--- src/rtl/rr_arb_mux.sv ---
// rr_arb_mux: N_CH-input arbiter feeding a single registered output slot.
// MODE=0 picks the lowest-indexed requester; MODE=1 rotates priority with a
// pointer that advances past the channel that last won. One word per cycle
// sustained: the slot can drain and refill on the same edge.
module rr_arb_mux #(
  parameter int N_CH = 4,
  parameter int DW   = 8,
  parameter int MODE = 1
) (
  input  logic                     clk,
  input  logic                     rst_n,
  input  logic [N_CH-1:0]          in_valid,
  input  logic [N_CH*DW-1:0]       in_data,
  output logic [N_CH-1:0]          in_ready,
  output logic                     out_valid,
  output logic [DW-1:0]            out_data,
  output logic [$clog2(N_CH)-1:0]  out_ch,
  input  logic                     out_ready
);

  localparam int CW = $clog2(N_CH);

  logic [CW-1:0]   ptr;
  logic [N_CH-1:0] grant;
  logic [CW-1:0]   gnt_idx;
  logic            any_req;
  logic            slot_open;
  logic            in_xfer;
  logic [DW-1:0]   sel_data;
  logic            found;
  int              base;
  int              idx;

  // Priority search starting at ptr (or 0 in fixed mode), wrapping once.
  always_comb begin
    grant   = '0;
    gnt_idx = '0;
    found   = 1'b0;
    idx     = 0;
    base    = (MODE == 1) ? int'(ptr) : 0;
    for (int k = 0; k < N_CH; k++) begin
      idx = base + k;
      if (idx >= N_CH) idx = idx - N_CH;
      if (!found && in_valid[idx]) begin
        found        = 1'b1;
        grant[idx]   = 1'b1;
        gnt_idx      = CW'(idx);
      end
    end
  end

  // Handshake qualifiers; rst_n gating keeps in_ready low during reset.
  always_comb begin
    any_req   = |in_valid;
    slot_open = rst_n && (!out_valid || out_ready);
    in_xfer   = slot_open && any_req;
    in_ready  = grant & {N_CH{slot_open}};
    sel_data  = in_data[gnt_idx*DW +: DW];
  end

  // Output slot: refill whenever open, hold data/index when nothing arrives.
  always_ff @(posedge clk or negedge rst_n) begin
    if (!rst_n) begin
      out_valid <= 1'b0;
      out_data  <= '0;
      out_ch    <= '0;
    end else if (slot_open) begin
      out_valid <= any_req;
      if (any_req) begin
        out_data <= sel_data;
        out_ch   <= gnt_idx;
      end
    end
  end

  // Round-robin pointer moves only on an accepted input word.
  always_ff @(posedge clk or negedge rst_n) begin
    if (!rst_n) begin
      ptr <= '0;
    end else if (MODE == 1 && in_xfer) begin
      if (gnt_idx == CW'(N_CH - 1)) ptr <= '0;
      else                          ptr <= gnt_idx + CW'(1);
    end
  end

endmodule

--- config.mk ---
export PLATFORM = asap7
export DESIGN_NAME = rr_arb_mux
export DESIGN_NICKNAME = d
export VERILOG_FILES = /design/src/rtl/rr_arb_mux.sv
export SDC_FILE = /design/constraint.sdc
export NUM_CORES = 1
export LEC_CHECK = 0
export ABC_AREA = 1
export CAP_MARGIN = 20
export CORE_MARGIN = 2.5
export CORE_UTILIZATION = 60
export CORNER = TC
export DETAILED_ROUTE_END_ITERATION = 10
export DONT_BUFFER_PORTS = 1
export GPL_ROUTABILITY_DRIVEN = 1
export PLACE_DENSITY = 0.78
export SETUP_SLACK_MARGIN = 30.0
export SLEW_MARGIN = 25
export SYNTH_ARGS = -nofsm -noshare
export SYNTH_HDL_FRONTEND = slang
export SYNTH_SLANG_ARGS = --single-unit
--- constraint.sdc ---
# times in ps, capacitances in fF
create_clock -name clk -period 700 [get_ports clk]
set_input_delay 140 -clock clk [delete_from_list [all_inputs] [get_ports clk]]
set_output_delay 140 -clock clk [all_outputs]
set_load 5 [all_outputs]
# Word-level counts from Yosys, hierarchy flattened
# Index checks and enable logic that the tools add are counted.
dict set report classes {
  add_sub_neg 8
  magnitude_cmp 12
  n_eq_ne 1
  shift 1
  mux 36
  n_bitwise 4
  reduce_logical 16
}
# operator count
set op_table {}
lappend op_table {{32-bit by 1-bit greater-or-equal comparator with 1-bit output (second input constant)} 4}
lappend op_table {{32-bit by 4-bit < comparator with 1-bit output (second input constant)} 4}
lappend op_table {{32-bit 2-to-1 mux} 4}
lappend op_table {{32-bit by 6-bit variable part select with 8-bit output} 1}
lappend op_table {{4-bit 2-to-1 mux} 4}
lappend op_table {{1-bit 2-to-1 mux} 15}
lappend op_table {{4-bit bitwise OR} 3}
lappend op_table {{3-bit by 3-bit subtractor with 4-bit output (second input constant)} 3}
lappend op_table {{2-bit 2-to-1 mux} 5}
lappend op_table {{3-bit greater-or-equal comparator (second input constant)} 3}
lappend op_table {{1-bit logical AND} 9}
lappend op_table {{1-bit binary-select mux with 2-bit select} 4}
lappend op_table {{1-bit demux with 2-bit select} 4}
lappend op_table {{2-bit by 2-bit adder with 3-bit output (second input constant)} 2}
lappend op_table {{4-bit bitwise AND} 1}
lappend op_table {{1-bit logical NOT} 4}
lappend op_table {{4-bit OR reduction} 1}
lappend op_table {{2-bit by 3-bit subtractor with 4-bit output (second input constant)} 1}
lappend op_table {{2-bit by 1-bit adder with 3-bit output (second input constant)} 1}
lappend op_table {{2-bit by 3-bit greater-or-equal comparator with 1-bit output (second input constant)} 1}
lappend op_table {{2-bit by 1-bit adder with 2-bit output (second input constant)} 1}
lappend op_table {{2-bit equality test (second input constant)} 1}
lappend op_table {{2-bit AND reduction} 1}
lappend op_table {{1-bit logical OR} 1}
dict set report word_totals {
  ff_bits 13
  in_bits 39
  out_inout_bits 15
  elab_cells 82
}

# Depth between registers and ports, before layout
# Gate-level depths: netlist (run 1).
dict set report logic_depth {
  depth_word 17
  mapped_depth 12
  depth_no_buf 12
}

# Least setup slack after synthesis (run 1)
# OpenSTA, ideal clock, no wires.
dict set report synth_timing {
  path_type {input to output}
  from {input in_valid[1]}
  to {output in_ready[2]}
  arrival_ps 351.0
  required_time_ps 560.0
  path_slack_ps 209.0
  stages 8
  n_path_buf 1
  path_cell_list {NAND2x1 AOI21x1 NOR2x2 NAND2x2 NOR2x2 OAI21x1 BUFx6f AND3x1}
}
dict set report synth_via {
  elab_chain_cells 14
}
# item line
set synth_rtl {}
lappend synth_rtl {{start: declaration} 12} ;# input logic [N_CH-1:0] in_valid,
lappend synth_rtl {{1-bit binary-select mux with 2-bit select} 44} ;# if (!found && in_valid[idx]) begin
lappend synth_rtl {{1-bit 2-to-1 mux (implied by the code) (2 in series)} 44}
lappend synth_rtl {{1-bit 2-to-1 mux} 44}
lappend synth_rtl {{1-bit logical NOT} 44}
lappend synth_rtl {{1-bit logical AND} 44}
lappend synth_rtl {{1-bit 2-to-1 mux} 44}
lappend synth_rtl {{1-bit logical NOT} 44}
lappend synth_rtl {{1-bit logical AND} 44}
lappend synth_rtl {{1-bit 2-to-1 mux} 44}
lappend synth_rtl {{1-bit logical NOT} 44}
lappend synth_rtl {{1-bit logical AND} 44}
lappend synth_rtl {{4-bit 2-to-1 mux (*)} 44}
lappend synth_rtl {{4-bit bitwise AND (*)} 57} ;# in_ready = grant & {N_CH{slot_open}};
lappend synth_rtl {{end: declaration} 14} ;# output logic [N_CH-1:0] in_ready,
# Mark *: on every way between the ends. The rest lies on a longest branch, timed or not. The select of a mux whose other input is x is not followed.

# Worst setup path in the final report (run 1)
dict set report layout_timing {
  from {register ptr[0]}
  to {output in_ready[3]}
}
dict set report layout_via {
  elab_chain_cells 16
}
# item line
set layout_rtl {}
lappend layout_rtl {{start: declaration} 23} ;# logic [CW-1:0] ptr;
lappend layout_rtl {{start signal: assignment} 82} ;# else ptr <= gnt_idx + CW'(1);
lappend layout_rtl {{parallel branches: the longest is 14 deep, another holds 32-bit by 1-bit greater-or-equal comparator with 1-bit output} n/a}
lappend layout_rtl {{4-bit 2-to-1 mux (*)} 44}
lappend layout_rtl {{4-bit bitwise AND (*)} 57}
# Every way passes the cells marked *. The select of a mux whose other input is x is not followed.

==> results.toml, run 1 <==
[clock_network]
numCtsBuffers = 3
h-tree-depth = 1
cts_sinks = 13
clock_path_buffers = 2
root_buffer = "BUFx2"
path_clk_slew_ps = 24
cts_setup_buffers = 0
ctsHoldBuffers = 0
cts_tree = "done"
clk_latency_ps = 42
ctsResizeCount = 0

[routing]
antenna_left = 0
wl_microns = 504
first_pass_iters = 2
vias = 1556
drtIter0Drc = 65
wire_per_inst_microns = 2.14
drcViolationCount = 0
viasPerCell = 6.59

[global_route]
gr-total-overflow = 0
grt_pass1_wl_microns = 777
top_usage_layer = "M3"
use_m3 = 0.0912
grtUsagem4 = 0.0438
m2_usage = 0.0825
grt_use_total = 0.0502
grt_max_degree = 17
grt_pass1_vias = 1539

[timing]
rsz0062_at_grt = "no"
period_needed_ps = 622
slew_headroom = 0.533
finalCritPeriodShare = 0.889
max_freq_mhz = 1610
setup_viol = 0
clock_skew_ps = 2.68
hold_viol = 0
tightest_slew_ps = 149
finalMaxSlewViolations = 0
tns_ps = 0

[worst_setup_path]
crit_required_ps = 560
critPathMaxFanout = 13
path_class = "register to output pin"
cp.arrival_ps = 482
crit_path_start_kind = "register"
cp-end-kind = "output pin"

[cells_and_area]
synthToLayoutAreaGrowth_pct = 5.79
drive_above_1_share = 0.124
antennaDiodeCount = 0
fin_nets = 234
final_util = 0.682
fill_cells = 199
fin_area_sq_um = 23.2
mostFrequentLayoutCells = "AOI21x1, NOR2x1, INVx1"

[synthesis]
ys_ff_latch = 13
netlist_area_sq_um = 21.9
syn_area_per_cell_sq_um = 0.119
yosysSeqAreaShare = 0.225
yosysWarnings = 1
synth_cell_type_count = 24
synthCells = 184

[worst_hold_path]
hold_path_class = "input port to asynchronous set/reset pin"

[floorplan]
rows = 21
die_w_microns = 11.0
core-area_sq_um = 34.0
dieArea_sq_um = 122
initial_utilization = 0.644
ios = 54
die_y_microns = 11.0

[place]
io_buffers = 0
hpwlAfterDp_microns = 446
routabilityCongestion = 0.508
placed_area_sq_um = 22.9

[status]
status = "completed"

[run]
maxCapViolations = 0
registers in the layout, summed over array words and instances, names as in the netlist:
name and flops:
ptr 2, out_ch 2, out_valid 1, out_data 8
routing by layer:
layer,up-vias,wire (microns)
M7,-,0
M6,0,0
M4,37,82
M3,104,231
M1,596,-
M5,0,52
M2,819,138
critical path: stages (launching register included):
cell	delay (ps)
DFFASRHQNx1	119
INVx3	47
NAND2x1	23
NAND2x1	18
NOR2x1	24
INVx1	24
AOI21x1	20
NAND2x1	20
OAI21x1	61
INVx2	30
AND3x1	49
metrics by stage:
step | worst slack [ps] | hold WS [ps] | cells
6_report | 78.0 | 70.7 | 236
5_1_grt | 59.3 | 67.7 | 236
4_1_cts | 80.1 | 70.7 | 236
3_5_place_dp | 130 | 76.8 | 232
3_3_place_gp | 143 | 77.8 | 232
2_1_floorplan | 209 | 74.4 | 196
cell families (layout without fill, tap and decap cells):
group           Yosys count  count (layout)  synth area share
compound gates           63              63             0.325
xor+xnor                  3               3            0.0233
buf+inv                  38              36             0.102
flops                    13              13             0.225
other cells               1              13           0.00200
simple gates             66              66             0.323
final timing paths:
path	from	endpoint	slack, ps	depth (start not counted)
min	rst_n	out_data[2]$_DFFE_PN0P_	71	0
max in group asynchronous	rst_n	out_valid$_DFFE_PN0P_	615	0
min reg2reg	out_ch[1]$_DFFE_PN0P_	out_ch[1]$_DFFE_PN0P_	76	2
max reg2reg	ptr[0]$_DFFE_PN0P_	out_data[3]$_DFFE_PN0P_	215	11
max	ptr[0]$_DFFE_PN0P_	in_ready[3]	78	10
min in group clk	out_ch[1]$_DFFE_PN0P_	out_ch[1]$_DFFE_PN0P_	76	2
Yosys cell counts, drive strengths merged:
library cell / count / share of area
DFFASRHQN: 13 / 0.23
TIEHI: 1 / 0.0020
OAI21: 23 / 0.12
NAND3: 1 / 0.0073
XNOR2: 1 / 0.0080
BUF: 6 / 0.035
AND2: 4 / 0.016
OA21: 4 / 0.019
XOR2: 2 / 0.015
NOR3: 10 / 0.073
AO21: 6 / 0.024
AOI21: 30 / 0.16
AND3: 2 / 0.0080
INV: 32 / 0.067
OR4: 2 / 0.0093
NAND2: 12 / 0.056
NOR2: 35 / 0.15
final cells by class:
class / count / area [sq um] / share of cell area
tie: 13 / 0.569 / 0.0245
clock buffer: 4 / 0.292 / 0.0126
multi-input combinational: 132 / 14.7 / 0.634
tap: 42 / 1.22 / 0.0529
sequential: 13 / 4.93 / 0.213
inverter: 32 / 1.46 / 0.0629
Power of run 1 is left out: the tool's default activity adds up to more than one toggle a clock period on the data nets, which glitch-free logic cannot reach.
==> run 2: changes to the inputs <==
--- a/config.mk
+++ b/config.mk
@@ -6,13 +6,14 @@
 export NUM_CORES = 1
 export LEC_CHECK = 0
 export ABC_AREA = 1
-export CAP_MARGIN = 20
+export CAP_MARGIN = 25
 export CORE_MARGIN = 2.5
 export CORE_UTILIZATION = 60
 export CORNER = TC
 export DETAILED_ROUTE_END_ITERATION = 10
 export DONT_BUFFER_PORTS = 1
 export GPL_ROUTABILITY_DRIVEN = 1
+export MAX_ROUTING_LAYER = M5
 export PLACE_DENSITY = 0.78
 export SETUP_SLACK_MARGIN = 30.0
 export SLEW_MARGIN = 25
==> run 2 against run 1 <==
Sequential share of layout area unchanged; global-route usage increased by 1.5 points; non-clock buffer count unchanged; fmax increased by 0.39%; worst hold slack improved by 0.30 ps.
==> results.toml, run 2 (synthesized netlist as in run 1, its figures left out) <==
[timing]
finalCritPeriodShare = 0.885
hold_viol = 0
clock_skew_ps = 2.87
period_needed_ps = 620
setup_viol = 0
fin_ws_ps = 80.5
tns_ps = 0
max_freq_mhz = 1610
rsz0062_at_grt = "no"
finalMaxSlewViolations = 0
slew_headroom = 0.542
tightest_slew_ps = 146

[global_route]
grt_pass1_wl_microns = 784
grt_use_total = 0.0651
grt_pass1_vias = 1497
grt_max_degree = 17
gr-total-overflow = 0

[worst_setup_path]
cp.arrival_ps = 480
crit_required_ps = 560
cp-end-kind = "output pin"
crit_chain = "INVx3 -> NAND2x1 -> AOI21x1 -> NOR2x2 -> NAND2x2 -> NOR2x2 -> OAI21x1 -> INVx2 -> AND3x1"
cp_slowest_cell = "DFFASRHQNx1"
critPathLaunch = "ptr[0]$_DFFE_PN0P_"
path_class = "register to output pin"
cpMostUsedCell = "NOR2x2"
crit_path_start_kind = "register"
r2r_start = "ptr[0]$_DFFE_PN0P_"
critPathMaxFanout = 13
max_stage_delay_ps = 118

[cells_and_area]
mostFrequentLayoutCells = "AOI21x1, NOR2x1, INVx1"
antennaDiodeCount = 0
top_regs = "out_data: 8 flops, out_ch: 2 flops, ptr: 2 flops"
fin_nets = 234
drive_above_1_share = 0.124
largest_register_ffs = 8
synthToLayoutAreaGrowth_pct = 5.79
largest-register = "out_data"

[floorplan]
initial_utilization = 0.644
die_w_microns = 11.0
die_y_microns = 11.0
dieArea_sq_um = 122
core-area_sq_um = 34.0
ios = 54
rows = 21

[routing]
drtIter0Drc = 68
antenna_left = 0
viasPerCell = 6.57
wire_per_inst_microns = 2.12
first_pass_iters = 2
vias = 1550
wl_microns = 501
drcViolationCount = 0

[clock_network]
cts_tree = "done"
path_clk_slew_ps = 24
ctsResizeCount = 0
clock_path_buffers = 2
h-tree-depth = 1
ctsHoldBuffers = 0
clk_latency_ps = 42
root_buffer = "BUFx2"
cts_setup_buffers = 0
cts_sinks = 13
numCtsBuffers = 3

[place]
pre_cts_ws_ps = 132
hpwlAfterDp_microns = 442
routabilityCongestion = 0.565
io_buffers = 0

[status]
status = "completed"

[run]
maxCapViolations = 0

[worst_hold_path]
hold_path_class = "input port to asynchronous set/reset pin"
[run 2: cell counts in the layout (fill, tap and decap cells not counted)]
Identical to the previous run, type by type.
[run 2: worst paths after layout]
path	endpoint	slack (ps)	cells past startpoint
setup / recovery	in_ready[3]	80	9
hold / removal	ptr[1]$_DFFE_PN0P_	71	0
setup reg to reg	out_data[3]$_DFFE_PN0P_	217	11
hold reg to reg	out_ch[1]$_DFFE_PN0P_	78	2
max in group asynchronous	out_valid$_DFFE_PN0P_	614	0
min in group clk	out_ch[1]$_DFFE_PN0P_	78	2
[run 2: layout make-up]
| cell class | count | area, sq um |
|---|---|---|
| well taps | 42 | 1.22 |
| fillers | 180 | 10.8 |
| tie cells | 13 | 0.569 |
| flip-flops and latches | 13 | 4.93 |
| clock buffers | 4 | 0.292 |
| multi-input cells | 132 | 14.7 |
| inverters | 32 | 1.46 |
[run 2: metal layers]
metal  share of wire  vias to the layer above  wire length, microns  global-route usage
M1                 -                      596                     -                   -
M2              0.27                      812                   137              0.0836
M3              0.46                      107                   229              0.0931
M4              0.17                       35                    83              0.0408
M5              0.10                        0                    50              0.0303
M6                 0                        0                     0                   -
M7                 0                        -                     0                   -
[run 2: critical path: cells and delay by family, from the launching register on]
family                 cells  cell delay, ps
flip-flops                 1             118
AO/OA/AOI/OAI              2              98
AND/OR/NAND/NOR            5             140
buffers and inverters      2              74
[run 2: per-stage QoR]
step / hold WS, ps / instances / util / area (sq um)
after detailed placement: 77.9 / 232 / 0.673 / 22.9
after global placement: 77.8 / 232 / 0.673 / 22.9
after global routing: 67.8 / 236 / 0.682 / 23.2
after floorplan: 74.4 / 196 / - / 22.4
final: 71.0 / 236 / 0.682 / 23.2
after CTS: 70.8 / 236 / 0.682 / 23.2
Power of run 2 is left out for the same reason.
==> run 3: changes to the inputs <==
--- a/config.mk
+++ b/config.mk
@@ -5,9 +5,8 @@
 export SDC_FILE = /design/constraint.sdc
 export NUM_CORES = 1
 export LEC_CHECK = 0
-export ABC_AREA = 1
 export CAP_MARGIN = 25
-export CORE_MARGIN = 2.5
+export CORE_MARGIN = 1.2
 export CORE_UTILIZATION = 60
 export CORNER = TC
 export DETAILED_ROUTE_END_ITERATION = 10
==> run 3 against run 2 <==
Register-to-register slack improved by 210 ps; core utilization down 3.0 points; wire length down 33%; critical path type is now input port to output pin; sequential share of layout area grew 10 points; worst setup slack improved by 170 ps; area after synthesis fell by 31%; count of clock-buffer cells in the layout unchanged; critical endpoint is now in_ready[1]; highest routed layer unchanged.
==> results.toml, run 3 <==
[power]
power.density_mw_per_mm2 = 8460
comb_power_share = 0.582
seqPwrFrac = 0.323
p_leak_nw = 9.20
intPower_mw = 0.0738
vdd_drop_max_mv = 2.87
switchingPower_mw = 0.0592
power_frac_clock = 0.095
sw_frac_of_total = 0.445

[place]
pre_cts_ws_ps = 256
io_buffers = 0
hpwlAfterDp_microns = 277
routabilityCongestion = 0.535
dpl.cell_count = 150

[synthesis]
synth_top_area_cell = "DFFASRHQNx1"
synthArstFlopShare = 1.00
ys.flop_type = "DFFASRHQNx1"
syn_area_per_cell_sq_um = 0.136
synthCells = 111
yosysSeqAreaShare = 0.326
synth_cell_type_count = 23
yosysWarnings = 1
ys_ff_latch = 13
synthTopCellsByCount = "INVx1, AO21x1, DFFASRHQNx1"
ys_top_cells_by_area = "DFFASRHQNx1, AO221x2, AO21x1"
netlist_area_sq_um = 15.1
synth.top_cell.area_share = 0.326
yosysMostFrequentCell = "INVx1"

[floorplan]
ios = 54
die_w_microns = 7.42
die_y_microns = 7.42
initial_utilization = 0.626
rows = 18
dieArea_sq_um = 55.0
core-area_sq_um = 24.1

[timing]
slew_headroom = 0.687
max_freq_mhz = 2250
finalCritPeriodShare = 0.636
tightest_slew_ps = 100
finalMaxSlewViolations = 0
hold_viol = 0
clock_skew_ps = 2.04
fin_ws_ps = 255
setup_viol = 0
period_needed_ps = 445
rsz0062_at_grt = "no"
tns_ps = 0

[cells_and_area]
mostFrequentLayoutCells = "INVx1, AO21x1, DFFASRHQNx1, TIEHIx1, AND2x2"
stdcell_count = 154
seq_area_sq_um = 4.93
multiInputGateArea_sq_um = 8.22
top_regs = "out_data: 8 flops, out_ch: 2 flops, ptr: 2 flops"
fill_cells = 145
fin_nets = 158
synthToLayoutAreaGrowth_pct = 4.05
largest_register_ffs = 8
layout_commonest_cell = "INVx1"
drive_above_1_share = 0.322
antennaDiodeCount = 0
largest-register = "out_data"

[routing]
first_pass_iters = 4
route.m4.wl_microns = 42
wire_per_inst_microns = 2.18
antenna_left = 0
viasPerCell = 7.72
route.m3.wl_microns = 140
wl_m2_microns = 116
drtIter0Drc = 58
drcViolationCount = 0
vias = 1189
wl_microns = 336

[worst_setup_path]
max_stage_delay_ps = 55
worstSetupEndpoint = "in_ready[1]"
reg2reg_to = "ptr[1]$_DFFE_PN0P_"
cp_num_buf_inv = 1
crit_path_start_kind = "input port"
crit_chain = "INVx1 -> AO22x1 -> OAI21x1 -> AND3x1"
cp_slowest_cell = "AND3x1"
cp.arrival_ps = 305
r2r_cells = 5
cp.depth = 4
critPathLaunch = "in_valid[3]"
r2r_start = "ptr[0]$_DFFE_PN0P_"
path_class = "input port to output pin"
critPathMaxFanout = 10
crit_family = "compound AO/OA/AOI/OAI gates"
cp-end-kind = "output pin"
crit_required_ps = 560
ff2ff_setup_slack_ps = 423

[global_route]
grt_use_total = 0.0925
grt_max_degree = 19
gr-total-overflow = 0
grt_pass1_wl_microns = 502
grt_pass1_vias = 1070

[clock_network]
clk_latency_ps = 41
root_buffer = "BUFx2"
clock_path_buffers = 2
h-tree-depth = 1
numCtsBuffers = 3
cts_setup_buffers = 0
ctsResizeCount = 0
ctsHoldBuffers = 0
path_clk_slew_ps = 23
cts_tree = "done"
cts_sinks = 13

[run]
maxCapViolations = 0

[worst_hold_path]
hold_path_class = "register to register"
min_path_cells = 1

[status]
status = "completed"
[run 3: power by group through the flow]
stage | sequential [mW] | clock (mW) | combinational [mW]
6_report | 0.0429 | 0.0127 | 0.0774
5_1_grt | 0.0437 | 0.0136 | 0.0809
4_1_cts | 0.0429 | 0.0126 | 0.0777
3_5_place_dp | 0.0436 | 0 | 0.0776
3_3_place_gp | 0.0435 | 0 | 0.0764
2_1_floorplan | 0.0398 | 0 | 0.0839
[run 3: worst min-delay path by stage]
stage / from / end
3_5_place_dp: out_ch[1]$_DFFE_PN0P_ / out_ch[1]$_DFFE_PN0P_
3_3_place_gp: out_ch[1]$_DFFE_PN0P_ / out_ch[1]$_DFFE_PN0P_
2_1_floorplan: out_ch[1]$_DFFE_PN0P_ / out_ch[1]$_DFFE_PN0P_
5_1_grt: out_ch[1]$_DFFE_PN0P_ / out_ch[1]$_DFFE_PN0P_
4_1_cts: out_ch[1]$_DFFE_PN0P_ / out_ch[1]$_DFFE_PN0P_
6_report: out_ch[1]$_DFFE_PN0P_ / out_ch[1]$_DFFE_PN0P_
[run 3: stage by stage]
step                area [sq um]  hold slack [ps]   util  total power [mW]
floorplan                   15.6             56.1      -             0.124
finish                      15.7             57.2  0.652             0.133
global route                15.7             58.8  0.652             0.138
CTS                         15.7             57.6  0.652             0.133
detailed placement          15.4             58.7  0.639             0.121
global placement            15.4             58.1  0.639             0.120
[run 3: cell families after synthesis]
kind of cell / after synthesis / synth area share
AOI/OAI and AO/OA: 54 / 0.427
buffers and inverters: 24 / 0.127
and+or+nand+nor: 19 / 0.117
DFF: 13 / 0.326
other: 1 / 0.00289
[run 3: cell type report]
cell class              instances  area share
multi-input cells              73       0.523
flip-flops and latches         13       0.313
well taps                      36      0.0667
inverters                      15      0.0426
tie cells                      13      0.0361
clock buffers                   4      0.0185
[run 3: worst reg2reg max path, delay by kind of cell, from the launching register on]
kind | cells | stage delay, ps
AO/OA/AOI/OAI | 3 | 91
flip-flops | 1 | 90
AND/OR/NAND/NOR | 2 | 81
[run 3: routing by layer]
metal  vias up  GRT usage  part of all wire
M2         611      0.155              0.35
M7           -          -                 0
M5           0     0.0549              0.11
M1         418          -                 -
M6           0          -                 0
M3         128      0.120              0.42
M4          32     0.0239              0.13
No activity file was read; power rests on OpenSTA's default activity.
